[config.mk]
export PLATFORM = asap7
export DESIGN_NAME = idct2d_sched
export DESIGN_NICKNAME = d
export VERILOG_FILES = /design/src/rtl/idct2d_pkg.sv /design/src/rtl/idct2d_tbuf.sv /design/src/rtl/idct2d_sched.sv
export SDC_FILE = /design/constraint.sdc
export NUM_CORES = 1
export LEC_CHECK = 0
export ABC_CLOCK_PERIOD_IN_PS = 210
export BUFFER_PORTS_ARGS = -buffer_cell BUFx2_ASAP7_75t_R
export CAP_MARGIN = 40
export CORE_MARGIN = 0.75
export CORE_UTILIZATION = 55
export CORNER = BC
export DETAILED_ROUTE_END_ITERATION = 7
export PLACE_DENSITY = 0.78
export SKIP_LAST_GASP = 1
export SLEW_MARGIN = 20
export SYNTH_ARGS = -nofsm -noshare
export SYNTH_HDL_FRONTEND = slang
export SYNTH_HIERARCHICAL = 1
export SYNTH_MINIMUM_KEEP_SIZE = 0
export SYNTH_SLANG_ARGS = --single-unit
[constraint.sdc]
# times in ps, capacitances in fF
create_clock -name clock -period 210 [get_ports clock]
set_input_delay 21 -clock clock [delete_from_list [all_inputs] [get_ports clock]]
set_output_delay 21 -clock clock [all_outputs]
set_load 1 [all_outputs]
[src/rtl/idct2d_pkg.sv]
// rtl/idct2d_pkg.sv - shared constants and types for the 8x8 IDCT scheduler
package idct2d_pkg;

  localparam int N     = 8;
  localparam int W_IN  = 16;
  localparam int W_OUT = 9;

  typedef logic       bank_t;
  typedef logic [2:0] idx_t;

  localparam idx_t LAST_IDX = idx_t'(N - 1);

  typedef enum logic {
    IDLE  = 1'b0,
    DRAIN = 1'b1
  } rd_state_t;

endpackage

[src/rtl/idct2d_tbuf.sv]
// rtl/idct2d_tbuf.sv - ping-pong transpose buffer, row-wise write port and column-wise read port
module idct2d_tbuf
  import idct2d_pkg::*;
(
  input  logic              clock,
  input  logic              wr_en_i,
  input  bank_t             wr_bank_i,
  input  idx_t              wr_row_i,
  input  logic [N*W_IN-1:0] wr_data_i,
  input  bank_t             rd_bank_i,
  input  idx_t              rd_col_i,
  output logic [N*W_IN-1:0] rd_data_o
);

  // Indexed [bank][column][row]; contents are deliberately not reset.
  logic [W_IN-1:0] mem_q [2][N][N];

  always_ff @(posedge clock) begin
    if (wr_en_i) begin
      for (int j = 0; j < N; j++) begin
        mem_q[wr_bank_i][j][wr_row_i] <= wr_data_i[j*W_IN +: W_IN];
      end
    end
  end

  always_comb begin
    rd_data_o = '0;
    for (int r = 0; r < N; r++) begin
      rd_data_o[r*W_IN +: W_IN] = mem_q[rd_bank_i][rd_col_i][r];
    end
  end

endmodule

[src/rtl/idct2d_sched.sv]
// rtl/idct2d_sched.sv - row/column pass scheduler for the 2-D IDCT around external 1-D kernels
module idct2d_sched
  import idct2d_pkg::*;
(
  input  logic               clock,
  input  logic               reset,
  input  logic               in_valid,
  output logic               in_ready,
  input  logic [N*W_IN-1:0]  in_data,
  output logic               rk_go,
  output logic [N*W_IN-1:0]  rk_a,
  input  logic [N*W_IN-1:0]  rk_b,
  output logic               ck_go,
  output logic [N*W_IN-1:0]  ck_a,
  input  logic [N*W_OUT-1:0] ck_b,
  output logic               out_valid,
  input  logic               out_ready,
  output logic [N*W_OUT-1:0] out_data,
  output logic [2:0]         out_col,
  output logic               out_last
);

  logic [1:0] full_q, full_d;
  bank_t      wbank_q, rbank_q;
  idx_t       wr_q, rc_q;
  rd_state_t  state_q;
  logic       out_valid_q;
  logic       in_accept, out_accept;

  // Gated by the reset pin so the writer reports not-ready for the whole reset interval.
  assign in_ready   = reset & ~full_q[wbank_q];
  assign in_accept  = in_valid & in_ready;
  assign out_accept = out_valid_q & out_ready;

  assign rk_go     = in_accept;
  assign rk_a      = in_data;
  assign out_valid = out_valid_q;
  assign ck_go     = out_valid_q;
  assign out_data  = ck_b;
  assign out_col   = rc_q;
  assign out_last  = out_valid_q & (rc_q == LAST_IDX);

  // Set and clear always hit different banks, so both apply.
  always_comb begin
    full_d = full_q;
    if (out_accept && rc_q == LAST_IDX) full_d[rbank_q] = 1'b0;
    if (in_accept && wr_q == LAST_IDX)  full_d[wbank_q] = 1'b1;
  end

  // Reader decisions look at full_d so column 0 follows the row-7 accept by one cycle.
  always_ff @(posedge clock or negedge reset) begin
    if (!reset) begin
      full_q      <= 2'b00;
      wbank_q     <= 1'b0;
      rbank_q     <= 1'b0;
      wr_q        <= '0;
      rc_q        <= '0;
      state_q     <= IDLE;
      out_valid_q <= 1'b0;
    end else begin
      full_q <= full_d;
      if (in_accept) begin
        wr_q <= wr_q + 3'd1;
        if (wr_q == LAST_IDX) wbank_q <= ~wbank_q;
      end
      case (state_q)
        IDLE: begin
          if (full_d[rbank_q]) begin
            state_q     <= DRAIN;
            out_valid_q <= 1'b1;
            rc_q        <= '0;
          end
        end
        DRAIN: begin
          if (out_accept) begin
            rc_q <= rc_q + 3'd1;
            if (rc_q == LAST_IDX) begin
              rbank_q <= ~rbank_q;
              if (!full_d[~rbank_q]) begin
                state_q     <= IDLE;
                out_valid_q <= 1'b0;
              end
            end
          end
        end
        default: begin
          state_q     <= IDLE;
          out_valid_q <= 1'b0;
        end
      endcase
    end
  end

  idct2d_tbuf u_tbuf (
    .clock     (clock),
    .wr_en_i   (in_accept),
    .wr_bank_i (wbank_q),
    .wr_row_i  (wr_q),
    .wr_data_i (rk_b),
    .rd_bank_i (rbank_q),
    .rd_col_i  (rc_q),
    .rd_data_o (ck_a)
  );

endmodule
# Yosys cells after proc, flatten, opt, wreduce, memory -nomap -nowiden
# Memories as Yosys holds them, arrays and structs flattened.
# Index checks and enable logic that the tools add are counted.
# totals
ff_bits,12
input_bits,332
output_inout_bits,336
mem_bits_rw,2048
elab_cells,78
n_memories,1
# mem_list
name,words,width,read_ports,rd_ports_with_merged_regs,wr,line,source
u_tbuf.mem_q,2,1024,1,0,1,idct2d_tbuf.sv:16,logic [W_IN-1:0] mem_q [2][N][N];
# op_classes
eq_ne,6
reduce_logical,9
add_sub_neg,2
order_cmp,8
n_mux,32
n_bitwise,13
# ops
op,n
binary-select mux 128 bit (select 3 bit),1
two-way mux 128 bit,3
demux 16 bit (select 3 bit),1
two-way mux 1 bit,17
two-way mux 16 bit,1
">= comparator 4 bit, second input constant",2
NOT 3 -> 4 bit,2
"adder 3 x 1 -> 3 bit, second input constant",2
"equality test 3 bit, second input constant",2
"less-than comparator 1 x 2 -> 1 bit, second input constant",3
two-way mux 3 bit,2
one-hot mux 3 bit (2 select lines),1
logical AND 1 bit,5
AND 1 bit,4
"less-than comparator 4 x 1 -> 1 bit, second input constant",1
two-way mux 2 bit,2
"!= test 2 x 1 -> 1 bit, second input constant",2
"!= test 2 bit, second input constant",2
NOT 1 bit,4
one-hot mux 1 bit (2 select lines),2
AND reduction 2 bit,2
AND reduction 4 bit,1
AND reduction 3 bit,1
AND 2 bit,1
other kinds (4),6

# Logic depth before layout (Yosys ltp)
# Gate-level depths: netlist of run 1.
# logic_depth
ltp_word,15
mapped_depth,11
mapped_depth_nobuf,8

# Cells and area by module
# The synthesis of run 1 kept the hierarchy.
# by_module_without_submodules
module,n_inst,area_each_um2,cells_each
idct2d_tbuf,1,1333.297,10413
idct2d_sched,1,25.311,276

# Worst setup path before layout of run 1
# OpenSTA, ideal clock, no wires.
# synth_timing
path_kind,reg2reg
from,register wbank_q
to,memory u_tbuf/mem_q[1][663] (netlist bit)
path_stages_with_launch,10
required_ps,194.8
setup_time_ps,15.2
n_path_buf,3
slack_ps,-41.7
arrival_ps,236.5
synth_period_minus_slack_ps,251.7
cell_sequence,DFFASRHQNx1 > OA21x2 > NOR2x1 > AND2x2 > AND3x1 > AND3x1 > BUFx2 > BUFx3 > BUFx2 > AO21x1
# synth_between
elab_chain_cells,7
# synth_rtl
item,line,source
start: declaration,idct2d_sched.sv:24,"bank_t wbank_q, rbank_q;"
start signal: assignment,idct2d_sched.sv:64,if (wr_q == LAST_IDX) wbank_q <= ~wbank_q;
two-way mux 1 bit (not written as such) (2 in a row),idct2d_sched.sv:31,assign in_ready = reset & ~full_q[wbank_q];
NOT 1 bit,idct2d_sched.sv:31,
AND 1 bit,idct2d_sched.sv:31,
net in_ready,idct2d_sched.sv:8,"output logic in_ready,"
AND 1 bit,idct2d_sched.sv:32,assign in_accept = in_valid & in_ready;
net rk_go,idct2d_sched.sv:10,"output logic rk_go,"
two-way mux 1 bit,idct2d_tbuf.sv:19,if (wr_en_i) begin
two-way mux 128 bit (not written as such),idct2d_tbuf.sv:21,mem_q[wr_bank_i][j][wr_row_i] <= wr_data_i[j*W_IN +: W_IN];
end: declaration,idct2d_tbuf.sv:16,
# The timed path passes the listed nets, and every way through them passes these cells. The select of a mux whose other input is x is not followed.

# Final worst setup path of run 1
# layout_timing
from,register rbank_q
to,output port ck_a[33]
# layout_between
elab_chain_cells,4
# layout_rtl
item,line,source
start: declaration,idct2d_sched.sv:24,
start signal: assignment,idct2d_sched.sv:78,rbank_q <= ~rbank_q;
memory read (2 x 1024 bit),n/a,
binary-select mux 128 bit (select 3 bit),idct2d_tbuf.sv:29,rd_data_o[r*W_IN +: W_IN] = mem_q[rd_bank_i][rd_col_i][r];
two-way mux 128 bit (2 in a row),n/a,
end: declaration,idct2d_sched.sv:14,"output logic [N*W_IN-1:0] ck_a,"
# No other way between the ends. The select of a mux whose other input is x is not followed.

==> flow_metrics.py, run 1 <==
metrics = {
    "logic_synthesis": {
        "netlist_instances": 10690,
        "ys_types": 36,
        "synthTopCellsByCount": "AO21x1, NOR2x1, DFFHQNx1, BUFx2, NAND2x1",
        "ys_ff_latch": 2060,
        "synth_most_common_cell": "AO21x1",
        "synth_area_leaders": "DFFHQNx1, AO21x1, NOR2x1",
        "synth-async-reset-ratio_pct": 0.5825,
        "yosys_warnings": 33,
        "synth.cell_area_sq_um": 1359,
        "synth-main-ff-cell": "DFFHQNx1",
        "synth_top_area_cell": "DFFHQNx1",
        "avgSynthCellArea_sq_um": 0.1271,
        "yosysTopAreaCellShare_pct": 43.96,
        "yosysSeqAreaShare_pct": 44.29,
    },
    "die": {
        "start_util_pct": 55.35,
        "core_sq_um": 2455,
        "die_w_microns": 51.20,
        "io_pins": 668,
        "die-height_microns": 51.20,
        "dieArea_sq_um": 2622,
        "rows": 183,
    },
    "setup_path": {
        "start_kind": "flip-flop",
        "critPathArrivalTime_ps": 352,
        "slowest_delay_ps": 50,
        "cp_data_required_time_ps": 189,
        "crit_path_top_delay_cell": "DFFASRHQNx1",
        "cp_common_cell": "BUFx12f",
        "path_max_fanout": 8,
        "critPathKind": "flip-flop to output port",
        "path_cells": "INVx3 -> BUFx6f -> BUFx12f -> AND2x6 -> BUFx12f -> BUFx12f -> AO33x2 -> OR3x1 -> OA21x2 -> BUFx3",
        "cp-end-kind": "output port",
    },
    "route": {
        "ant_nets": 0,
        "vias_per_cell": 8.513,
        "via_count": 102300,
        "routedWlPerCell_microns": 3.333,
        "drt_first_pass_iters": 5,
        "drc": 0,
        "routed_wl_microns": 40040,
        "drtIter0Drc": 3305,
    },
    "power_and_ir_drop": {
        "netSwitchingFraction_pct": 33.22,
        "seqPwrFrac_pct": 37.0,
        "leakagePower_nw": 1027,
        "peakVddDrop_mv": 22.10,
        "p_switching_mw": 28.58,
        "power_density_nw_per_um2": 55200,
        "pwr-share-comb_pct": 47.7,
        "pwr-share-clk_pct": 15.3,
        "p_int_mw": 57.44,
        "power_mw": 86.02,
    },
    "finish": {
        "area_growth_pct": 14.71,
        "utilization_pct": 63.49,
        "fin_area_sq_um": 1558,
        "nNetsFinal": 11810,
        "finalNonFillerCells": 12010,
        "drive_gt1_share_pct": 29.96,
        "fillCellCount": 10910,
        "n_antenna_cell": 0,
    },
    "clocking": {
        "clkTransAtPathRegs_ps": 17,
        "cts_root_buf": "BUFx16f",
        "clockBufferDepth": 3,
        "cts_buffers": 102,
        "cts_max_level": 3,
        "numClockSinks": 2060,
        "cts_tree": "done",
        "insertion_delay_ps": 87,
    },
    "timing": {
        "setup_ws_ps": -162.8,
        "maxSlewViolCount": 0,
        "slew_headroom_pct": 59.62,
        "rsz0062_at_grt": "yes",
        "clock_skew_ps": 11.45,
        "worstMarginPinSlew_ps": 129.2,
        "post-route-min-period_ps": 372.8,
        "hold_violations": 0,
        "setup_viol": 2182,
        "clock.fmax_mhz": 2682,
        "period_share_pct": 177.5,
    },
    "global_routing": {
        "grt_max_degree": 53,
        "grt_pass1_vias": 87180,
        "grt_pass1_wl_microns": 54540,
        "grt_usage_pct": 17.13,
        "grt-ovfl-total": 0,
    },
    "placement": {
        "port_buffers": 267,
        "post-dp-hpwl_microns": 26790,
        "placed_area_sq_um": 1412,
        "place_worst_setup_slack_ps": -62.76,
        "dp_cells": 11110,
        "gp_congestion": 0.6085,
    },
    "hold_path": {
        "hold_path.class": "primary input to flip-flop",
    },
    "status": {
        "outcome": "complete, but fails checks",
        "violations": "negative setup slack",
    },
    "run": {
        "max_cap_violations": 0,
    },
}
-- final timing paths --
path	from	cells past startpoint	slack [ps]	end
min	rk_b[15]	5	15	u_tbuf/mem_q[0][911]
min reg2reg	ck_go	1	44	ck_go
min in group asynchronous	reset	8	21	state_q
max in group asynchronous	reset	8	168	wr_q[0]
max	rbank_q	10	-163	ck_a[33]
max reg2reg	wbank_q	10	-67	u_tbuf/mem_q[0][643]
-- cell families (layout without fill, tap and decap cells) --
kind of cell	count (synthesis)	after routing	synth area share (%)
other	1	12	0.003219
xor gates and xnor gates	5	5	0.05902
AOI/OAI and AO/OA	3294	3294	24.39
and+or+nand+nor	3445	3445	22.30
DFF	2060	2060	44.29
buffers and inverters	1884	2740	8.957
-- power groups by stage --
stage / clock network (mW) / logic, mW / registers (mW)
5_1_grt: 13.5 / 42.0 / 32.1
3_5_place_dp: 0 / 35.5 / 32.3
2_1_floorplan: 0 / 27.6 / 31.9
3_3_place_gp: 0 / 35.2 / 32.2
4_1_cts: 13.1 / 37.7 / 31.8
6_report: 13.1 / 41.0 / 31.9
-- area by class of cell --
type	count	area, sq um	area share (%)
Timing Repair inverter	1	0.08748	0.005613
Tie cell	12	0.5249	0.03368
Clock inverter	24	3.966	0.2545
Tap cell	458	13.36	0.8569
Sequential cell	2060	601.7	38.61
Clock buffer	159	53.73	3.447
Inverter	719	31.90	2.047
Timing Repair Buffer	1837	207.1	13.29
Multi-Input combinational cell	6744	646.1	41.46
-- layer usage --
metal  global-route usage, %  up-vias  wire (microns)
M6                    0.1675        2              57
M2                     38.46    55040           12300
M4                     5.577     1060            6796
M3                     35.97     9277           19710
M7                         0        -               0
M1                         -    36810               -
M5                     3.304       95            1181
-- registers in the layout, summed over array words and instances, names as in the netlist --
signal        count
u_tbuf/mem_q   2048
ck_go             1
state_q           1
full_q            2
out_col           3
wr_q              3
rbank_q           1
wbank_q           1
-- timing repair --
item / CTS / global route
hold buffers: 499 / 0
resized for setup: 244 / 330
gates cloned: 29 / 64
setup buffers: 35 / 100
hold endpoints to repair: 2072 / 0
pin swaps: 66 / 144
setup endpoints to repair: 2178 / 2189
-- through the flow --
step / hold slack [ps] / TNS [ps]
final: 15.01 / -107059
after global routing: 8.667 / -110580
after CTS: 0.3145 / -89240
after detailed placement: 42.02 / -74845
after global placement: 42.02 / -70476
after floorplan: 4.097 / -53077
-- critical path, delay by kind of cell, from the launching register on --
kind / cells / cell delay (ps)
simple gates: 2 / 51
buf+inv: 6 / 90
flops: 1 / 50
compound gates: 2 / 52
-- cells in the final DEF, fill, tap and decap left out, types with 118 or more instances in the layout --
cell type,n
BUFx2,725
OA33x2,124
INVx1,709
AO21x1,2153
BUFx12f,153
BUFx3,440
DFFHQNx1,2048
NOR2x2,118
OA211x2,775
NAND2x1,972
OR2x2,119
NOR2x1,1938
BUFx6f,451
Note: power is estimated with default switching activity, not from simulation.
==> run 2: changes to the inputs <==
--- a/config.mk
+++ b/config.mk
@@ -17,6 +17,4 @@
 export SLEW_MARGIN = 20
 export SYNTH_ARGS = -nofsm -noshare
 export SYNTH_HDL_FRONTEND = slang
-export SYNTH_HIERARCHICAL = 1
-export SYNTH_MINIMUM_KEEP_SIZE = 0
 export SYNTH_SLANG_ARGS = --single-unit
==> flow_metrics.py, run 2 <==
metrics = {
    "logic_synthesis": {
        "yosys_warnings": 1,
        "synth.cell_area_sq_um": 1429,
        "synthTopCellsByCount": "AO21x1, DFFHQNx1, BUFx2, OA21x2, AND2x2",
        "yosysTopAreaCellShare_pct": 41.79,
        "synth_compound_area_share_pct": 31.44,
        "ys_types": 43,
        "synth_xor_area_share_pct": 0.04489,
        "ys_ff_latch": 2060,
        "synth_most_common_cell": "AO21x1",
        "synth-async-reset-ratio_pct": 0.5825,
        "synth_comb_area_leader": "compound AO/OA/AOI/OAI gates",
        "avgSynthCellArea_sq_um": 0.1317,
        "synth_area_leaders": "DFFHQNx1, AO21x1, OA21x2",
        "synth-main-ff-cell": "DFFHQNx1",
        "yosys.area_share.simple_pct": 17.93,
        "synth_top_area_cell": "DFFHQNx1",
        "netlist_instances": 10850,
        "yosysSeqAreaShare_pct": 42.11,
        "synth_fa_ha_area_share_pct": 0,
    },
    "placement": {
        "port_buffers": 267,
        "placed_area_sq_um": 1477,
        "place_worst_setup_slack_ps": -77.79,
        "gp_congestion": 0.6301,
        "post-dp-hpwl_microns": 29110,
    },
    "clocking": {
        "numClockSinks": 2060,
        "cts_buffers": 104,
        "clkTransAtPathRegs_ps": 14,
        "insertion_delay_ps": 90,
        "cts_max_level": 3,
        "cts_tree": "done",
        "clockBufferDepth": 3,
        "cts_root_buf": "BUFx16f",
    },
    "status": {
        "violations": "negative setup slack",
        "outcome": "complete, but fails checks",
    },
    "timing": {
        "period_share_pct": 187.0,
        "post-route-min-period_ps": 392.6,
        "clock_skew_ps": 11.20,
        "maxSlewViolCount": 0,
        "setup_viol": 2174,
        "worstMarginPinSlew_ps": 143.8,
        "hold_ws_ps": 16.43,
        "slew_headroom_pct": 55.06,
        "rsz0062_at_grt": "yes",
        "hold_violations": 0,
        "clock.fmax_mhz": 2547,
        "setup_ws_ps": -182.6,
    },
    "setup_path": {
        "cp-end-kind": "output port",
        "critPathKind": "flip-flop to output port",
        "start_kind": "flip-flop",
        "cp_data_required_time_ps": 189,
        "path_max_fanout": 11,
        "critPathArrivalTime_ps": 372,
    },
    "route": {
        "via_count": 109100,
        "drc": 0,
        "drtIter0Drc": 3037,
        "vias_per_cell": 8.868,
        "ant_nets": 0,
        "routedWlPerCell_microns": 3.597,
        "routed_wl_microns": 44260,
        "drt_first_pass_iters": 6,
    },
    "global_routing": {
        "grtUsagem2_pct": 39.91,
        "grt_pass1_vias": 92680,
        "m4_usage_pct": 7.250,
        "grt-ovfl-total": 0,
        "use_m3_pct": 36.54,
        "grt_pass1_wl_microns": 60460,
        "grt_max_degree": 56,
        "grt_most_used_layer": "M2",
        "grt_usage_pct": 18.14,
    },
    "finish": {
        "nNetsFinal": 11980,
        "largest_register_ffs": 2048,
        "fin_area_sq_um": 1601,
        "seqCellArea_sq_um": 601.7,
        "multiInputGateArea_sq_um": 708.1,
        "drive_gt1_share_pct": 39.53,
        "regMostFlops": "u_tbuf.mem_q",
        "final_common_cell": "AO21x1",
        "fillCellCount": 11510,
        "mostFrequentLayoutCells": "AO21x1, DFFHQNx1, OA21x2, AND2x2, NAND2x1",
        "n_antenna_cell": 0,
        "area_growth_pct": 12.00,
    },
    "die": {
        "dieArea_sq_um": 2753,
        "die_w_microns": 52.47,
        "rows": 188,
        "core_sq_um": 2585,
        "die-height_microns": 52.47,
        "start_util_pct": 55.29,
        "io_pins": 668,
    },
    "power_and_ir_drop": {
        "leakagePower_nw": 1074,
        "peakVddDrop_mv": 18.24,
        "power_density_nw_per_um2": 54710,
        "power_mw": 87.56,
    },
    "run": {
        "max_cap_violations": 0,
    },
    "hold_path": {
        "hold_path.class": "primary input to flip-flop",
    },
}
[run 2: cell types whose count changed in the layout (fill, tap and decap cells not counted), moves of 124 or more]
cell     previous run  this run
INVx1             709       425
OA211x2           775       324
AOI21x1             0       385
OA33x2            124         0
AND3x1             13       184
BUFx3             440       664
AND2x2            108       872
NOR2x1           1938       783
OA21x2             41       899
OA221x2             1       208
[run 2: stage by stage]
step | util [%] | setup TNS, ps | cells
floorplan | - | -8263 | 10860
CTS | 61.18 | -88835 | 12200
global route | 61.92 | -96445 | 12300
global placement | 57.11 | -62628 | 11460
finish | 61.92 | -86912 | 12300
detailed placement | 57.12 | -66350 | 11460
[run 2: critical path, stage by stage (launching register included)]
cell and delay [ps]:
DFFASRHQNx1 49, BUFx6f 21, BUFx12f 15, BUFx6f 19
BUFx12f 15, BUFx12f 17, AND2x2 17, AO21x1 17
OA221x2 29, OA211x2 27, AOI211x1 20, BUFx3 18
[run 2: cells by family after synthesis]
logic type             after synthesis
XOR/XNOR                             4
flip-flops                        2060
other                                1
AO/OA/AOI/OAI                     4208
buffers and inverters             1671
AND/OR/NAND/NOR                   2909
[run 2: final timing paths]
kind                             from                   end  slack [ps]  cells after the start
max                           rbank_q              ck_a[89]        -183                     11
min reg2reg                     ck_go                 ck_go          43                      1
min in group asynchronous       reset               wr_q[0]          30                      8
max in group asynchronous       reset             full_q[0]         151                      8
min                          rk_b[88]  u_tbuf.mem_q[0][296]          16                      6
max reg2reg                out_col[0]                 ck_go         -72                      9
[run 2: area by class of cell]
class	instances	share of cell area, %
Clock buffer	159	3.514
Clock inverter	37	0.2924
Inverter	434	1.207
Multi-Input combinational cell	7122	44.24
Sequential cell	2060	37.60
Tap cell	566	1.031
Tie cell	12	0.03279
Timing Repair Buffer	1912	12.07
Timing Repair inverter	1	0.009110
[run 2: per-layer routing]
| metal | share of wire [%] | routed length, microns |
|---|---|---|
| M2 | 29 | 12970 |
| M3 | 47 | 20750 |
| M4 | 19 | 8414 |
| M5 | 4.3 | 1912 |
| M6 | 0.31 | 136 |
| M7 | 0.17 | 74 |
[run 2: repair_timing]
action | in CTS | in global routing
setup endpoints to repair | 2170 | 2180
hold buffers | 522 | 0
setup buffers | 14 | 62
gates resized for setup | 79 | 215
gates cloned | 6 | 43
pin swaps | 18 | 105
hold endpoints to repair | 2068 | 0
[run 2: report_power, final]
part / total (mW) / switching, mW / internal [mW]
Sequential: 30.2 / 4.20 / 26.0
Combinational: 43.7 / 20.0 / 23.6
Clock: 13.7 / 5.60 / 8.14
==> run 3: changes to the inputs <==
--- a/config.mk
+++ b/config.mk
@@ -5,14 +5,14 @@
 export SDC_FILE = /design/constraint.sdc
 export NUM_CORES = 1
 export LEC_CHECK = 0
-export ABC_CLOCK_PERIOD_IN_PS = 210
+export ABC_CLOCK_PERIOD_IN_PS = 480
 export BUFFER_PORTS_ARGS = -buffer_cell BUFx2_ASAP7_75t_R
 export CAP_MARGIN = 40
 export CORE_MARGIN = 0.75
-export CORE_UTILIZATION = 55
+export CORE_UTILIZATION = 66
 export CORNER = BC
 export DETAILED_ROUTE_END_ITERATION = 7
-export PLACE_DENSITY = 0.78
+export PLACE_DENSITY = 0.87
 export SKIP_LAST_GASP = 1
 export SLEW_MARGIN = 20
 export SYNTH_ARGS = -nofsm -noshare
==> constraint.sdc (replaced) <==
# times in ps, capacitances in fF
create_clock -name clock -period 480 [get_ports clock]
set_input_delay 48 -clock clock [delete_from_list [all_inputs] [get_ports clock]]
set_output_delay 48 -clock clock [all_outputs]
set_load 1 [all_outputs]
==> flow_metrics.py, run 3 (synthesized netlist as in run 2, its figures left out) <==
metrics = {
    "timing": {
        "clock.fmax_mhz": 1837,
        "clock_skew_ps": 8.519,
        "worstMarginPinSlew_ps": 345.8,
        "setup_viol": 82,
        "maxSlewViolCount": 13,
        "hold_ws_ps": 5.114,
        "period_share_pct": 113.4,
        "hold_violations": 0,
        "slew_headroom_pct": -8.062,
        "setup_ws_ps": -64.33,
        "post-route-min-period_ps": 544.3,
    },
    "power_and_ir_drop": {
        "power_mw": 35.31,
        "power_density_nw_per_um2": 24090,
        "peakVddDrop_mv": 9.550,
        "leakagePower_nw": 943.2,
    },
    "route": {
        "routed_wl_microns": 40440,
        "drtIter0Drc": 2651,
        "vias_per_cell": 9.375,
        "route.m4.wl_microns": 8498,
        "routedWlPerCell_microns": 3.696,
        "drt_first_pass_iters": 5,
        "drc": 0,
        "wl_m2_microns": 11210,
        "ant_nets": 0,
        "via_count": 102600,
        "wl_m3_microns": 18900,
    },
    "finish": {
        "n_antenna_cell": 0,
        "nNetsFinal": 10760,
        "utilization_pct": 67.86,
        "final_common_cell": "AO21x1",
        "drive_gt1_share_pct": 32.42,
        "mostFrequentLayoutCells": "AO21x1, DFFHQNx1, OA21x2, AND2x2, NAND2x1",
        "largest_register_ffs": 2048,
        "area_growth_pct": 2.536,
        "regMostFlops": "u_tbuf.mem_q",
    },
    "die": {
        "die_w_microns": 48.03,
        "rows": 172,
        "core_sq_um": 2159,
        "start_util_pct": 66.18,
        "die-height_microns": 48.03,
        "dieArea_sq_um": 2307,
        "io_pins": 668,
    },
    "clocking": {
        "insertion_delay_ps": 85,
        "clkTransAtPathRegs_ps": 16,
        "cts_buffers": 101,
        "cts_tree": "done",
        "clockBufferDepth": 3,
        "cts_max_level": 3,
        "cts_root_buf": "BUFx16f",
        "numClockSinks": 2060,
    },
    "setup_path": {
        "cp_data_required_time_ps": 432,
        "cp-end-kind": "output port",
        "slowest_delay_ps": 58,
        "path_cells": "BUFx6f -> BUFx24 -> BUFx6f -> AND2x2 -> AO21x1 -> OA221x2 -> OA211x2 -> AOI211x1 -> BUFx2",
        "path_max_fanout": 58,
        "crit_path_top_delay_cell": "BUFx6f",
        "cp_common_cell": "BUFx6f",
        "critPathKind": "flip-flop to output port",
        "critPathArrivalTime_ps": 496,
        "start_kind": "flip-flop",
    },
    "run": {
        "max_cap_violations": 0,
    },
    "hold_path": {
        "hold_path.class": "primary input to flip-flop",
    },
    "placement": {
        "post-dp-hpwl_microns": 24820,
        "port_buffers": 267,
        "gp_congestion": 0.6195,
    },
    "status": {
        "violations": "max-slew violations, negative setup slack",
        "outcome": "complete, but fails checks",
    },
    "global_routing": {
        "grt_pass1_wl_microns": 56250,
        "grt-ovfl-total": 0,
        "grt_pass1_vias": 87820,
        "grt_max_degree": 117,
        "grt_usage_pct": 19.99,
    },
}
run 3: cell types whose count changed in the layout (fill, tap and decap cells not counted), moves of 5 or more:
cell,change
AND2x2,+13
BUFx16f,+17
AND2x4,-13
BUFx3,-514
BUFx4,-19
BUFx4f,-22
INVx3,-8
BUFx24,-5
BUFx2,-310
BUFx6f,-302
BUFx12f,-61
run 3: path summary, 6_finish.rpt:
kind	from	end	slack, ps	depth (start not counted)
max	rbank_q	ck_a[76]	-64	9
min	rk_b[81]	u_tbuf.mem_q[1][353]	5	2
max reg2reg	wbank_q	u_tbuf.mem_q[1][349]	98	6
min reg2reg	ck_go	ck_go	42	1
max in group asynchronous	reset	wr_q[2]	431	4
min in group asynchronous	reset	full_q[1]	23	4
run 3: critical path: cells and delay by family, from the launching register on:
kind / cells / cell delay, ps
AO/OA/AOI/OAI: 4 / 93
flip-flops: 1 / 43
AND/OR/NAND/NOR: 1 / 33
buffers and inverters: 4 / 118
run 3: what timing repair did:
action / in CTS / in global routing
setup buffers: 0 / 9
hold endpoints to repair: 825 / 0
resized for setup: 1 / 41
endpoints found under the setup margin: 1 / 44
hold buffers: 152 / 0
pin swaps: 0 / 3
cloned: 0 / 11
run 3: metrics by stage:
stage	area [sq um]	TNS (ps)	instances	setup WS, ps
5_1_grt	1465	-2305	10940	-50.44
3_3_place_gp	1388	0	10570	100.4
3_5_place_dp	1391	0	10580	103.5
6_report	1465	-3095	10940	-64.33
2_1_floorplan	1430	0	10860	229.6
4_1_cts	1459	0	10920	0.8137
run 3: final cells by class:
type,instances,area [sq um]
tie,12,0.5249
sequential,2060,601.7
multi-input combinational,7121,707.0
clock inverter,26,3.106
timing repair buffer,697,67.27
clock buffer,161,53.87
inverter,434,19.23
fill,9502,693.9
tap,431,12.57
run 3: power by group:
group | internal [mW] | leakage [nW] | switching (mW) | total [mW]
clock | 3.37 | 56.7 | 2.36 | 5.73
sequential | 11.4 | 288 | 1.84 | 13.2
combinational | 8.40 | 598 | 7.97 | 16.4
total | 23.1 | 943 | 12.2 | 35.3
run 3: routing by layer:
| layer | global-route usage [%] | part of all wire (%) | vias up |
|---|---|---|---|
| M5 | 5.005 | 4.1 | 177 |
| M1 | - | - | 35500 |
| M7 | 0 | 0.0074 | - |
| M2 | 43.70 | 28 | 55100 |
| M6 | 0.6460 | 0.40 | 8 |
| M4 | 9.087 | 21 | 1335 |
| M3 | 39.91 | 47 | 10470 |
